### src/rtl/region_word_packer_if.sv
// Record-in / word-out link bundle for region_word_packer.
// Handshakes: a transfer happens on a rising clk edge where valid && ready; valid never waits on ready, and the sender holds payload stable while valid && !ready.
interface region_word_packer_if;
   logic        rec_valid;
   logic        rec_ready;
   logic [7:0]  rec_width;
   logic [7:0]  rec_height;
   logic [47:0] rec_counts;
   logic [31:0] data_out;
   logic        valid_out;
   logic        ready_in;

   modport master (
      output rec_valid, rec_width, rec_height, rec_counts, ready_in,
      input  rec_ready, data_out, valid_out
   );

   modport slave (
      input  rec_valid, rec_width, rec_height, rec_counts, ready_in,
      output rec_ready, data_out, valid_out
   );
endinterface

### src/rtl/region_word_packer.sv
// Buffers packed region records in a small FIFO and serializes each as two 32-bit words.
// Counts fully sent records and raises a sticky done after NUM_REGIONS of them.
module region_word_packer #(
   parameter logic [31:0] NUM_REGIONS = 32'd1000,
   parameter int          FIFO_DEPTH  = 4
) (
   input  logic                  clk,
   input  logic                  rst,
   region_word_packer_if.slave   bus,
   output logic [31:0]           sent_count,
   output logic                  done,
   output logic [1:0]            state_dbg
);

   localparam int AW = $clog2(FIFO_DEPTH);
   localparam logic [AW:0] PTR_ONE = 1;

   typedef enum logic [1:0] {
      S_IDLE = 2'd0,
      S_LOW  = 2'd1,
      S_HIGH = 2'd2
   } state_t;

   state_t      state;
   state_t      state_nxt;
   logic [63:0] mem [FIFO_DEPTH];
   logic [AW:0] wr_ptr;
   logic [AW:0] rd_ptr;
   logic        full;
   logic        empty;
   logic        push;
   logic        pop;
   logic [63:0] rec_word;
   logic [63:0] fifo_head;
   logic [63:0] hold;
   logic [31:0] data_d;
   logic        valid_d;
   logic        sent_inc;

   // Pointers carry one wrap bit so full and empty are distinguishable.
   assign empty     = (wr_ptr == rd_ptr);
   assign full      = (wr_ptr[AW-1:0] == rd_ptr[AW-1:0]) && (wr_ptr[AW] != rd_ptr[AW]);
   assign fifo_head = mem[rd_ptr[AW-1:0]];

   assign bus.rec_ready = !full && !done && !rst;
   assign push          = bus.rec_valid && bus.rec_ready;
   assign rec_word      = {bus.rec_counts[47:16], bus.rec_height, bus.rec_width,
                           bus.rec_counts[15:0]};

   assign pop = !empty && ((state == S_IDLE) || ((state == S_HIGH) && bus.ready_in));

   always_ff @(posedge clk) begin
      if (push) begin
         mem[wr_ptr[AW-1:0]] <= rec_word;
      end
   end

   always_ff @(posedge clk) begin
      if (rst) begin
         wr_ptr <= '0;
         rd_ptr <= '0;
      end else begin
         if (push) wr_ptr <= wr_ptr + PTR_ONE;
         if (pop)  rd_ptr <= rd_ptr + PTR_ONE;
      end
   end

   // State register, with the registered outputs and record bookkeeping.
   always_ff @(posedge clk) begin
      if (rst) begin
         state         <= S_IDLE;
         bus.valid_out <= 1'b0;
         bus.data_out  <= '0;
         hold          <= '0;
         sent_count    <= '0;
         done          <= 1'b0;
      end else begin
         state         <= state_nxt;
         bus.valid_out <= valid_d;
         bus.data_out  <= data_d;
         if (pop) hold <= fifo_head;
         if (sent_inc) begin
            sent_count <= sent_count + 32'd1;
            if (sent_count + 32'd1 == NUM_REGIONS) done <= 1'b1;
         end
      end
   end

   always_comb begin
      state_nxt = state;
      case (state)
         S_IDLE: if (pop) state_nxt = S_LOW;
         S_LOW:  if (bus.ready_in) state_nxt = S_HIGH;
         S_HIGH: if (bus.ready_in) state_nxt = pop ? S_LOW : S_IDLE;
         default: state_nxt = S_IDLE;
      endcase
   end

   // Next registered output word: a pop always presents word 0, a LOW handshake word 1.
   always_comb begin
      data_d   = bus.data_out;
      valid_d  = (state_nxt != S_IDLE);
      sent_inc = (state == S_HIGH) && bus.ready_in;
      if (pop) begin
         data_d = fifo_head[31:0];
      end else if ((state == S_LOW) && bus.ready_in) begin
         data_d = hold[63:32];
      end
   end

   assign state_dbg = state;

endmodule

### src/flat_wrapper.sv
// flat-port wrapper written by rule: the top's interface ports become plain ports
module region_word_packer_flat 
#(
   parameter logic [31:0] NUM_REGIONS = 32'd1000,
   parameter int          FIFO_DEPTH  = 4
)
  (clk, rst, sent_count, done, state_dbg, bus_rec_valid, bus_rec_width, bus_rec_height, bus_rec_counts, bus_ready_in, bus_rec_ready, bus_data_out, bus_valid_out);
  region_word_packer_if bus_i ();
  input  logic clk;
  input  logic rst;
  output logic [31:0] sent_count;
  output logic done;
  output logic [1:0] state_dbg;
  input wire logic [$bits(bus_i.rec_valid)-1:0] bus_rec_valid;
  input wire logic [$bits(bus_i.rec_width)-1:0] bus_rec_width;
  input wire logic [$bits(bus_i.rec_height)-1:0] bus_rec_height;
  input wire logic [$bits(bus_i.rec_counts)-1:0] bus_rec_counts;
  input wire logic [$bits(bus_i.ready_in)-1:0] bus_ready_in;
  output wire logic [$bits(bus_i.rec_ready)-1:0] bus_rec_ready;
  output wire logic [$bits(bus_i.data_out)-1:0] bus_data_out;
  output wire logic [$bits(bus_i.valid_out)-1:0] bus_valid_out;
  assign bus_i.rec_valid = bus_rec_valid;
  assign bus_i.rec_width = bus_rec_width;
  assign bus_i.rec_height = bus_rec_height;
  assign bus_i.rec_counts = bus_rec_counts;
  assign bus_i.ready_in = bus_ready_in;
  assign bus_rec_ready = bus_i.rec_ready;
  assign bus_data_out = bus_i.data_out;
  assign bus_valid_out = bus_i.valid_out;
  region_word_packer #(.NUM_REGIONS(NUM_REGIONS), .FIFO_DEPTH(FIFO_DEPTH)) u_core (.clk(clk), .rst(rst), .bus(bus_i), .sent_count(sent_count), .done(done), .state_dbg(state_dbg));
endmodule
### config.mk
export PLATFORM = asap7
export DESIGN_NAME = region_word_packer_flat
export DESIGN_NICKNAME = d
export VERILOG_FILES = /design/src/rtl/region_word_packer_if.sv /design/src/rtl/region_word_packer.sv /design/src/flat_wrapper.sv
export SDC_FILE = /design/constraint.sdc
export NUM_CORES = 1
export LEC_CHECK = 0
export ABC_AREA = 1
export BUFFER_PORTS_ARGS = -buffer_cell BUFx2_ASAP7_75t_R
export CAP_MARGIN = 20
export CORE_MARGIN = 1
export CORE_UTILIZATION = 56
export CORNER = BC
export CTS_CLUSTER_SIZE = 8
export DETAILED_ROUTE_END_ITERATION = 8
export GPL_TIMING_DRIVEN = 0
export PLACE_DENSITY_LB_ADDON = 0.12
export SYNTH_ARGS = -nofsm -noshare
export SYNTH_HDL_FRONTEND = slang
export SYNTH_SLANG_ARGS = --single-unit
### constraint.sdc
# times in ps, capacitances in fF
create_clock -name clk -period 440 [get_ports clk]
set_clock_uncertainty 5 [all_clocks]
set_input_delay 88 -clock clk [delete_from_list [all_inputs] [get_ports clk]]
set_output_delay 88 -clock clk [all_outputs]
set_load 5 [all_outputs]
### asap7_excerpts/config.mk
# Some lines of asap7/config.mk
# The design's config.mk overrides what is set with ?=.
export DONT_USE_CELLS          = *x1p*_ASAP7* *xp*_ASAP7*
export DONT_USE_CELLS          += SDF* ICG*
export MIN_ROUTING_LAYER       ?= M2
export MIN_CLK_ROUTING_LAYER   ?= M4
export MAX_ROUTING_LAYER       ?= M7
### asap7_excerpts/tech.lef
# Some lines of asap7/lef/asap7_tech_1x_201209.lef
LAYER M1
  TYPE ROUTING ;
  DIRECTION VERTICAL ;
  PITCH 0.036 ;
  WIDTH 0.018 ;
END M1
LAYER M2
  TYPE ROUTING ;
  DIRECTION HORIZONTAL ;
  WIDTH 0.018 ;
  PITCH 0.045 0.036 ;
END M2
LAYER M3
  TYPE ROUTING ;
  DIRECTION VERTICAL ;
  PITCH 0.036 ;
  WIDTH 0.018 ;
END M3
LAYER M4
  TYPE ROUTING ;
  DIRECTION HORIZONTAL ;
  PITCH 0.048 ;
  WIDTH 0.024 ;
END M4
LAYER M5
  TYPE ROUTING ;
  DIRECTION VERTICAL ;
  PITCH 0.048 ;
  WIDTH 0.024 ;
END M5
LAYER M6
  TYPE ROUTING ;
  DIRECTION HORIZONTAL ;
  PITCH 0.064 ;
  WIDTH 0.032 ;
END M6
LAYER M7
  TYPE ROUTING ;
  DIRECTION VERTICAL ;
  PITCH 0.064 ;
  WIDTH 0.032 ;
  TYPE ROUTING ;
  DIRECTION VERTICAL ;
END M7
# Some lines of asap7/lef/asap7sc7p5t_28_R_1x_220121a.lef
SITE asap7sc7p5t
  CLASS CORE ;
  SIZE 0.054 BY 0.270 ;
END asap7sc7p5t
### asap7_excerpts/setRC.tcl
# Some lines of asap7/setRC.tcl
# Resistance in kohm and capacitance in fF, per um of wire. Final timing uses extracted values instead.
set_layer_rc -layer M2 -resistance 4.62311E-02 -capacitance 1.84542E-01
set_layer_rc -layer M3 -resistance 3.63251E-02 -capacitance 1.53955E-01
set_layer_rc -layer M4 -resistance 2.03083E-02 -capacitance 1.89434E-01
set_layer_rc -layer M5 -resistance 1.93005E-02 -capacitance 1.71593E-01
set_layer_rc -layer M6 -resistance 1.18619E-02 -capacitance 1.76146E-01
set_layer_rc -layer M7 -resistance 1.25311E-02 -capacitance 1.47030E-01
set_wire_rc -signal -resistance 3.23151E-02 -capacitance 1.73323E-01
set_wire_rc -clock -resistance 5.13971E-02 -capacitance 1.44549E-01
### asap7_excerpts/cells.lib
/* Parts of the Liberty data used for synthesis and timing (excerpt, values as in the source). It
   holds, for a selection of cell families, the type with the most instances after synthesis. It
   also covers part of the worst setup path after layout. Some of that path's arcs have their delay
   table, with only the index points near the path's slews and loads. Where several tables fit an
   arc's edges, the slowest sets its delay; tables that set no delay on this path are left out.
   Units and nominal conditions, the same in each file, are given once. Everything else is left out.
   */
/* asap7/lib/NLDM/asap7sc7p5t_AO_RVT_FF_nldm_211120.lib.gz */
library (asap7sc7p5t_AO_RVT_FF_nldm_211120) {
  delay_model : table_lookup;
  capacitive_load_unit (1,ff);
  leakage_power_unit : "1pW";
  time_unit : "1ps";
  voltage_unit : "1V";
  nom_temperature : 0;
  nom_voltage : 0.77;
  operating_conditions (PVT_0P77V_0C) {
    process : 1;
    temperature : 0;
    voltage : 0.77;
  }
  lu_table_template (delay_template_7x7_x1) {
    variable_1 : input_net_transition;
    variable_2 : total_output_net_capacitance;
  }
  cell (AO21x1_ASAP7_75t_R) {
    area : 0.08748;
    leakage_power () {
      value : 82.0151;
    }
    pin (Y) {
      direction : output;
      function : "(A1 * A2) + (B)";
    }
    pin (A1) {
      direction : input;
      capacitance : 0.620008;
    }
    pin (A2) {
      direction : input;
      capacitance : 0.634173;
    }
    pin (B) {
      direction : input;
      capacitance : 0.634463;
    }
  }
  cell (AOI211x1_ASAP7_75t_R) {
    area : 0.17496;
    pin (Y) {
      direction : output;
      function : "(!A1 * !B * !C) + (!A2 * !B * !C)";
      timing () {
        related_pin : "A1";
        timing_sense : negative_unate;
        timing_type : combinational;
        cell_fall (delay_template_7x7_x1) {
          index_1 ("10, 20");
          index_2 ("0.72, 1.44, 2.88");
          values ( \
            "12.0943, 15.143, 21.05", \
            "13.9119, 17.0942, 22.98" \
          );
        }
      }
    }
    pin (A1) {
      direction : input;
      capacitance : 0.91577;
    }
    pin (A2) {
      direction : input;
      capacitance : 0.997;
    }
    pin (B) {
      direction : input;
      capacitance : 0.975073;
    }
    pin (C) {
      direction : input;
      capacitance : 1.05968;
    }
  }
}
/* asap7/lib/NLDM/asap7sc7p5t_INVBUF_RVT_FF_nldm_220122.lib.gz */
library (asap7sc7p5t_INVBUF_RVT_FF_nldm_211120) {
  lu_table_template (delay_template_7x7_x1) {
    variable_1 : input_net_transition;
    variable_2 : total_output_net_capacitance;
  }
  cell (BUFx2_ASAP7_75t_R) {
    area : 0.0729;
    pin (Y) {
      direction : output;
      function : "A";
      timing () {
        related_pin : "A";
        timing_sense : positive_unate;
        timing_type : combinational;
        cell_fall (delay_template_7x7_x1) {
          index_1 ("20, 40");
          index_2 ("2.88, 5.76, 11.52");
          values ( \
            "20.3794, 24.1683, 31.066", \
            "25.2633, 29.1814, 36.1697" \
          );
        }
      }
    }
    pin (A) {
      direction : input;
      capacitance : 0.577042;
    }
  }
}
/* asap7/lib/NLDM/asap7sc7p5t_OA_RVT_FF_nldm_211120.lib.gz */
library (asap7sc7p5t_OA_RVT_FF_nldm_211120) {
  cell (OA21x2_ASAP7_75t_R) {
    area : 0.10206;
    leakage_power () {
      value : 118.393;
    }
    pin (Y) {
      direction : output;
      function : "(A1 * B) + (A2 * B)";
    }
    pin (A1) {
      direction : input;
      capacitance : 0.618357;
    }
    pin (A2) {
      direction : input;
      capacitance : 0.64849;
    }
    pin (B) {
      direction : input;
      capacitance : 0.636321;
    }
  }
}
/* asap7/lib/NLDM/asap7sc7p5t_SIMPLE_RVT_FF_nldm_211120.lib.gz */
library (asap7sc7p5t_SIMPLE_RVT_FF_nldm_250407) {
  lu_table_template (delay_template_7x7) {
    variable_1 : input_net_transition;
    variable_2 : total_output_net_capacitance;
  }
  cell (NOR2x1_ASAP7_75t_R) {
    area : 0.08748;
    pin (Y) {
      direction : output;
      function : "(!A * !B)";
      timing () {
        related_pin : "A";
        timing_sense : negative_unate;
        timing_type : combinational;
        cell_rise (delay_template_7x7) {
          index_1 ("10, 20");
          index_2 ("0.72, 1.44, 2.88, 5.76");
          values ( \
            "8.09743, 10.0696, 13.8263, 21.2394", \
            "9.68593, 12.0373, 16.2116, 23.694" \
          );
        }
      }
    }
    pin (A) {
      direction : input;
      capacitance : 1.08944;
    }
    pin (B) {
      direction : input;
      capacitance : 1.10419;
    }
  }
  cell (XOR2x1_ASAP7_75t_R) {
    area : 0.17496;
    pin (Y) {
      direction : output;
      function : "(A * !B) + (!A * B)";
      timing () {
        related_pin : "A";
        timing_sense : positive_unate;
        timing_type : combinational;
        when : "!B";
        cell_fall (delay_template_7x7) {
          index_1 ("40, 80, 160");
          index_2 ("0.72, 1.44");
          values ( \
            "22.9489, 24.433", \
            "28.2014, 29.7965", \
            "36.2951, 37.966" \
          );
        }
      }
    }
    pin (A) {
      direction : input;
      capacitance : 1.70045;
    }
    pin (B) {
      direction : input;
      capacitance : 1.69692;
    }
  }
}
/* asap7/lib/NLDM/asap7sc7p5t_SEQ_RVT_FF_nldm_220123.lib */
library (asap7sc7p5t_SEQ_RVT_FF_nldm_220123) {
  lu_table_template (delay_template_7x7) {
    variable_1 : input_net_transition;
    variable_2 : total_output_net_capacitance;
  }
  cell (DFFHQNx1_ASAP7_75t_R) {
    area : 0.2916;
    leakage_power () {
      value : 150.698;
    }
    pin (QN) {
      direction : output;
      function : "IQN";
      timing () {
        related_pin : "CLK";
        timing_sense : non_unate;
        timing_type : rising_edge;
        cell_fall (delay_template_7x7) {
          index_1 ("5, 10, 20");
          index_2 ("5.76, 11.52");
          values ( \
            "50.4255, 65.2031", \
            "51.954, 66.7169", \
            "54.6668, 69.46" \
          );
        }
      }
    }
    pin (CLK) {
      direction : input;
      capacitance : 0.52201;
    }
    pin (D) {
      direction : input;
      capacitance : 0.62135;
    }
    ff (IQN,IQNN) {
      clocked_on : "CLK";
      next_state : "!D";
    }
  }
}
# Use of the excerpt's cells after synthesis
# synth_cell_usage
lib_cell	count	area_um2
AO21x1	376	32.892
DFFHQNx1	364	106.142
OA21x2	269	27.454
NOR2x1	168	14.697
BUFx2	98	7.144
AOI211x1	10	1.750
XOR2x1	1	0.175
types not in the excerpt (18)	606	52.386
all cells	1892	242.640

# Slew, load and delay along the final worst setup path
# Loads are pin plus wire capacitance. Wire resistance can move a delay away from a plain table lookup.
# layout_launch
kind	register to output
launch_clock_arrival_ps	77.8
# layout_path_arcs
lib_cell	arc	edges	wire_delay_in_ps	input_slew_ps	fanout	load_cap_fF	arc_delay_ps	t_out_ps
DFFHQNx1	CLK to QN	rise to fall	0.0	10.6	5	5.95	52.4	130.2
XOR2x1	A to Y	fall to fall	0.5	40.3	1	1.26	24.1	154.7
NOR2x1	A to Y	fall to rise	0.1	15.4	2	1.69	11.8	166.6
AOI211x1	A1 to Y	rise to fall	0.1	14.2	4	2.73	21.1	187.9
BUFx2	A to Y	fall to fall	0.2	34.1	1	5.75	26.9	215.0
# layout_path_end
t_arrival_ps	216.4
t_required_ps	347.0
slack_ps	130.6

==> out/metrics.yaml <==
status: "completed"
final.period_utilization_pct: 70.3
required_ps: 347
critPathLaunchType: "flip-flop"
area_growth_pct: 9.83
avgSynthCellArea_um2: 0.128
finalCriticalPeriod_ps: 309
core_area_um2: 426
ys.flop_type: "DFFHQNx1"
finalSetupViolations: 0
max-slew-margin-rel_pct: 81.2
start_util_pct: 57.0
synth_seq_area_share_pct: 43.7
post_cts_resized: 0
hold_viol: 0
ys_warn_count: 1
syn_nets: 1960
r2r_slack_ps: 156
worstSkewPairLatency_ps: 79
setup_ws_ps: 131
clockBufferDepth: 3
whs_endpoint: "u_core.mem[3][6]"
row_count: 76
top_usage_layer: "M2"
cts_tree: "built"
setup_tns_ps: 0
drc_errors: 0
grt_max_degree: 14
fp.dieW_um: 22.8
antenna_cells: 0
finalMaxSlewViolations: 0
dpl.cell_count: 2180
routed_wl_um: 5690
final_common_cell: "AO21x1"
synthCells: 1892
portBuffers: 136
cp-end-kind: "output pin"
dr.pass1.iters: 4
grt_pass1_wl_um: 8580
die_h_um: 22.8
postCtsSetupRepairBufs: 0
netlist_area_um2: 243
grt_usage_pct: 13.0
ys_ff_latch: 364
die-area_um2: 521
leakage_nw: 167
gp_congestion: 0.584
synthDistinctLibCells: 25
ios: 137
critPathKind: "reg -> out"
r2r-end: "u_core.bus.data_out[25]"
drt_iter0_drc: 229
tightest_slew_ps: 60.2
routed_via_density: 7.62
cts_buffers: 51
final_cells: 2237
postCtsHoldBufs: 0
cp_data_arrival_time_ps: 216
critPathMaxFanout: 5
cts_num_sinks: 364
dp.final_hpwl_um: 4190
wl_per_cell_um: 2.54
fmax_mhz: 3230
use_m4_pct: 3.51
finalNetCount: 2149
final_util_pct: 62.6
r2r_cells: 11
cap_violations: 0
final_cell_mix: "AO21x1, DFFHQNx1, OA21x2, NAND2x1, BUFx2"
rsz0062_at_grt: "false"
drive_above_1_share_pct: 31.9
reg2reg_from: "u_core.wr_ptr[1]"
clockRootBuffer: "BUFx4"
holdCritStartpoint: "bus_rec_counts[6]"
place_ws_ps: 133
ant_nets: 0
grt_pass1_vias: 15500
path_clk_slew_ps: 11
grt_overflow: 0
hold_path_depth: 2
htreeDepth: 2
use_m2_pct: 30.9
pwr_density_cell_nw_per_um2: 18500
ir_worst_vdd_mv: 6.12
hold_path.class: "in -> reg"
num_vias: 17100
synth-async-reset-ratio_pct: 0
grtUsagem3_pct: 25.9
[cell families after synthesis]
kind of cell / count (synthesis) / synth area share (%)
flip-flops: 364 / 43.7
AND/OR/NAND/NOR: 491 / 18.0
buffers and inverters: 272 / 7.05
XOR/XNOR: 18 / 1.20
AO/OA/AOI/OAI: 747 / 30.1
[routing by layer]
layer	up-vias	wire (um)
M7	-	0
M6	0	0
M5	0	183
M4	171	645
M3	1029	2700
M2	9281	2170
M1	6576	-
[report_power, final]
group	total (W)	internal, W	switching, W
Clock	0.000990	0.000553	0.000438
Combinational	0.00198	0.000962	0.00101
Sequential	0.00196	0.00178	0.000174
[stage by stage]
stage	total power [W]	hold slack, ps	cell area, um2
after CTS	0.00493	17.2	266
after global placement	0.00395	31.3	257
after global routing	0.00507	14.2	266
after detailed placement	0.00396	31.7	257
final	0.00492	21.1	266
after floorplan	0.00363	30.4	243
[how the worst max path moves through the flow]
stage,from,to,cells past startpoint
detailed placement,bus_ready_in,u_core.bus.data_out[25],11
global placement,bus_ready_in,u_core.bus.data_out[25],11
CTS,u_core.wr_ptr[1],bus_rec_ready,4
finish,u_core.wr_ptr[1],bus_rec_ready,4
global route,u_core.wr_ptr[1],bus_rec_ready,4
floorplan,bus_ready_in,u_core.bus.data_out[10],10
[worst max-delay path, cell delays in order (launching register included)]
cell      delay [ps]
DFFHQNx1          52
XOR2x1            24
NOR2x1            12
AOI211x1          21
BUFx2             27
[Yosys cell counts (8+ instances only)]
cell type,n,area (um2)
BUFx6f,8,1.17
OR2x2,38,3.32
OAI21x1,13,1.52
DFFHQNx1,364,106
AOI211x1,10,1.75
BUFx3,15,1.31
OA211x2,9,1.05
INVx1,141,6.17
BUFx4f,9,1.05
NAND2x1,252,22.0
AOI21x1,67,7.81
BUFx2,98,7.14
XOR2x2,17,2.73
NOR2x1,168,14.7
AO21x1,376,32.9
OA21x2,269,27.5
AND3x1,17,1.49
[registers in the layout, indices dropped and copies added (netlist names), named ones only]
signal                count
u_core.bus.data_out      32
u_core.mem              256
u_core.wr_ptr             3
u_core.sent_count        32
u_core.bus.valid_out      1
u_core.hold              32
u_core.state_dbg          2
u_core.rd_ptr             3
u_core.done               1
[area by class of cell]
| cell class | count | area, um2 |
|---|---|---|
| tap | 152 | 4.43 |
| inverter | 141 | 6.17 |
| sequential | 364 | 106 |
| timing repair buffer | 136 | 9.91 |
| multi-input combinational | 1256 | 119 |
| fill | 2430 | 159 |
| buffer | 131 | 10.9 |
| clock buffer | 56 | 9.43 |
| clock inverter | 1 | 0.0729 |
No activity file was read; power rests on OpenSTA's default activity.
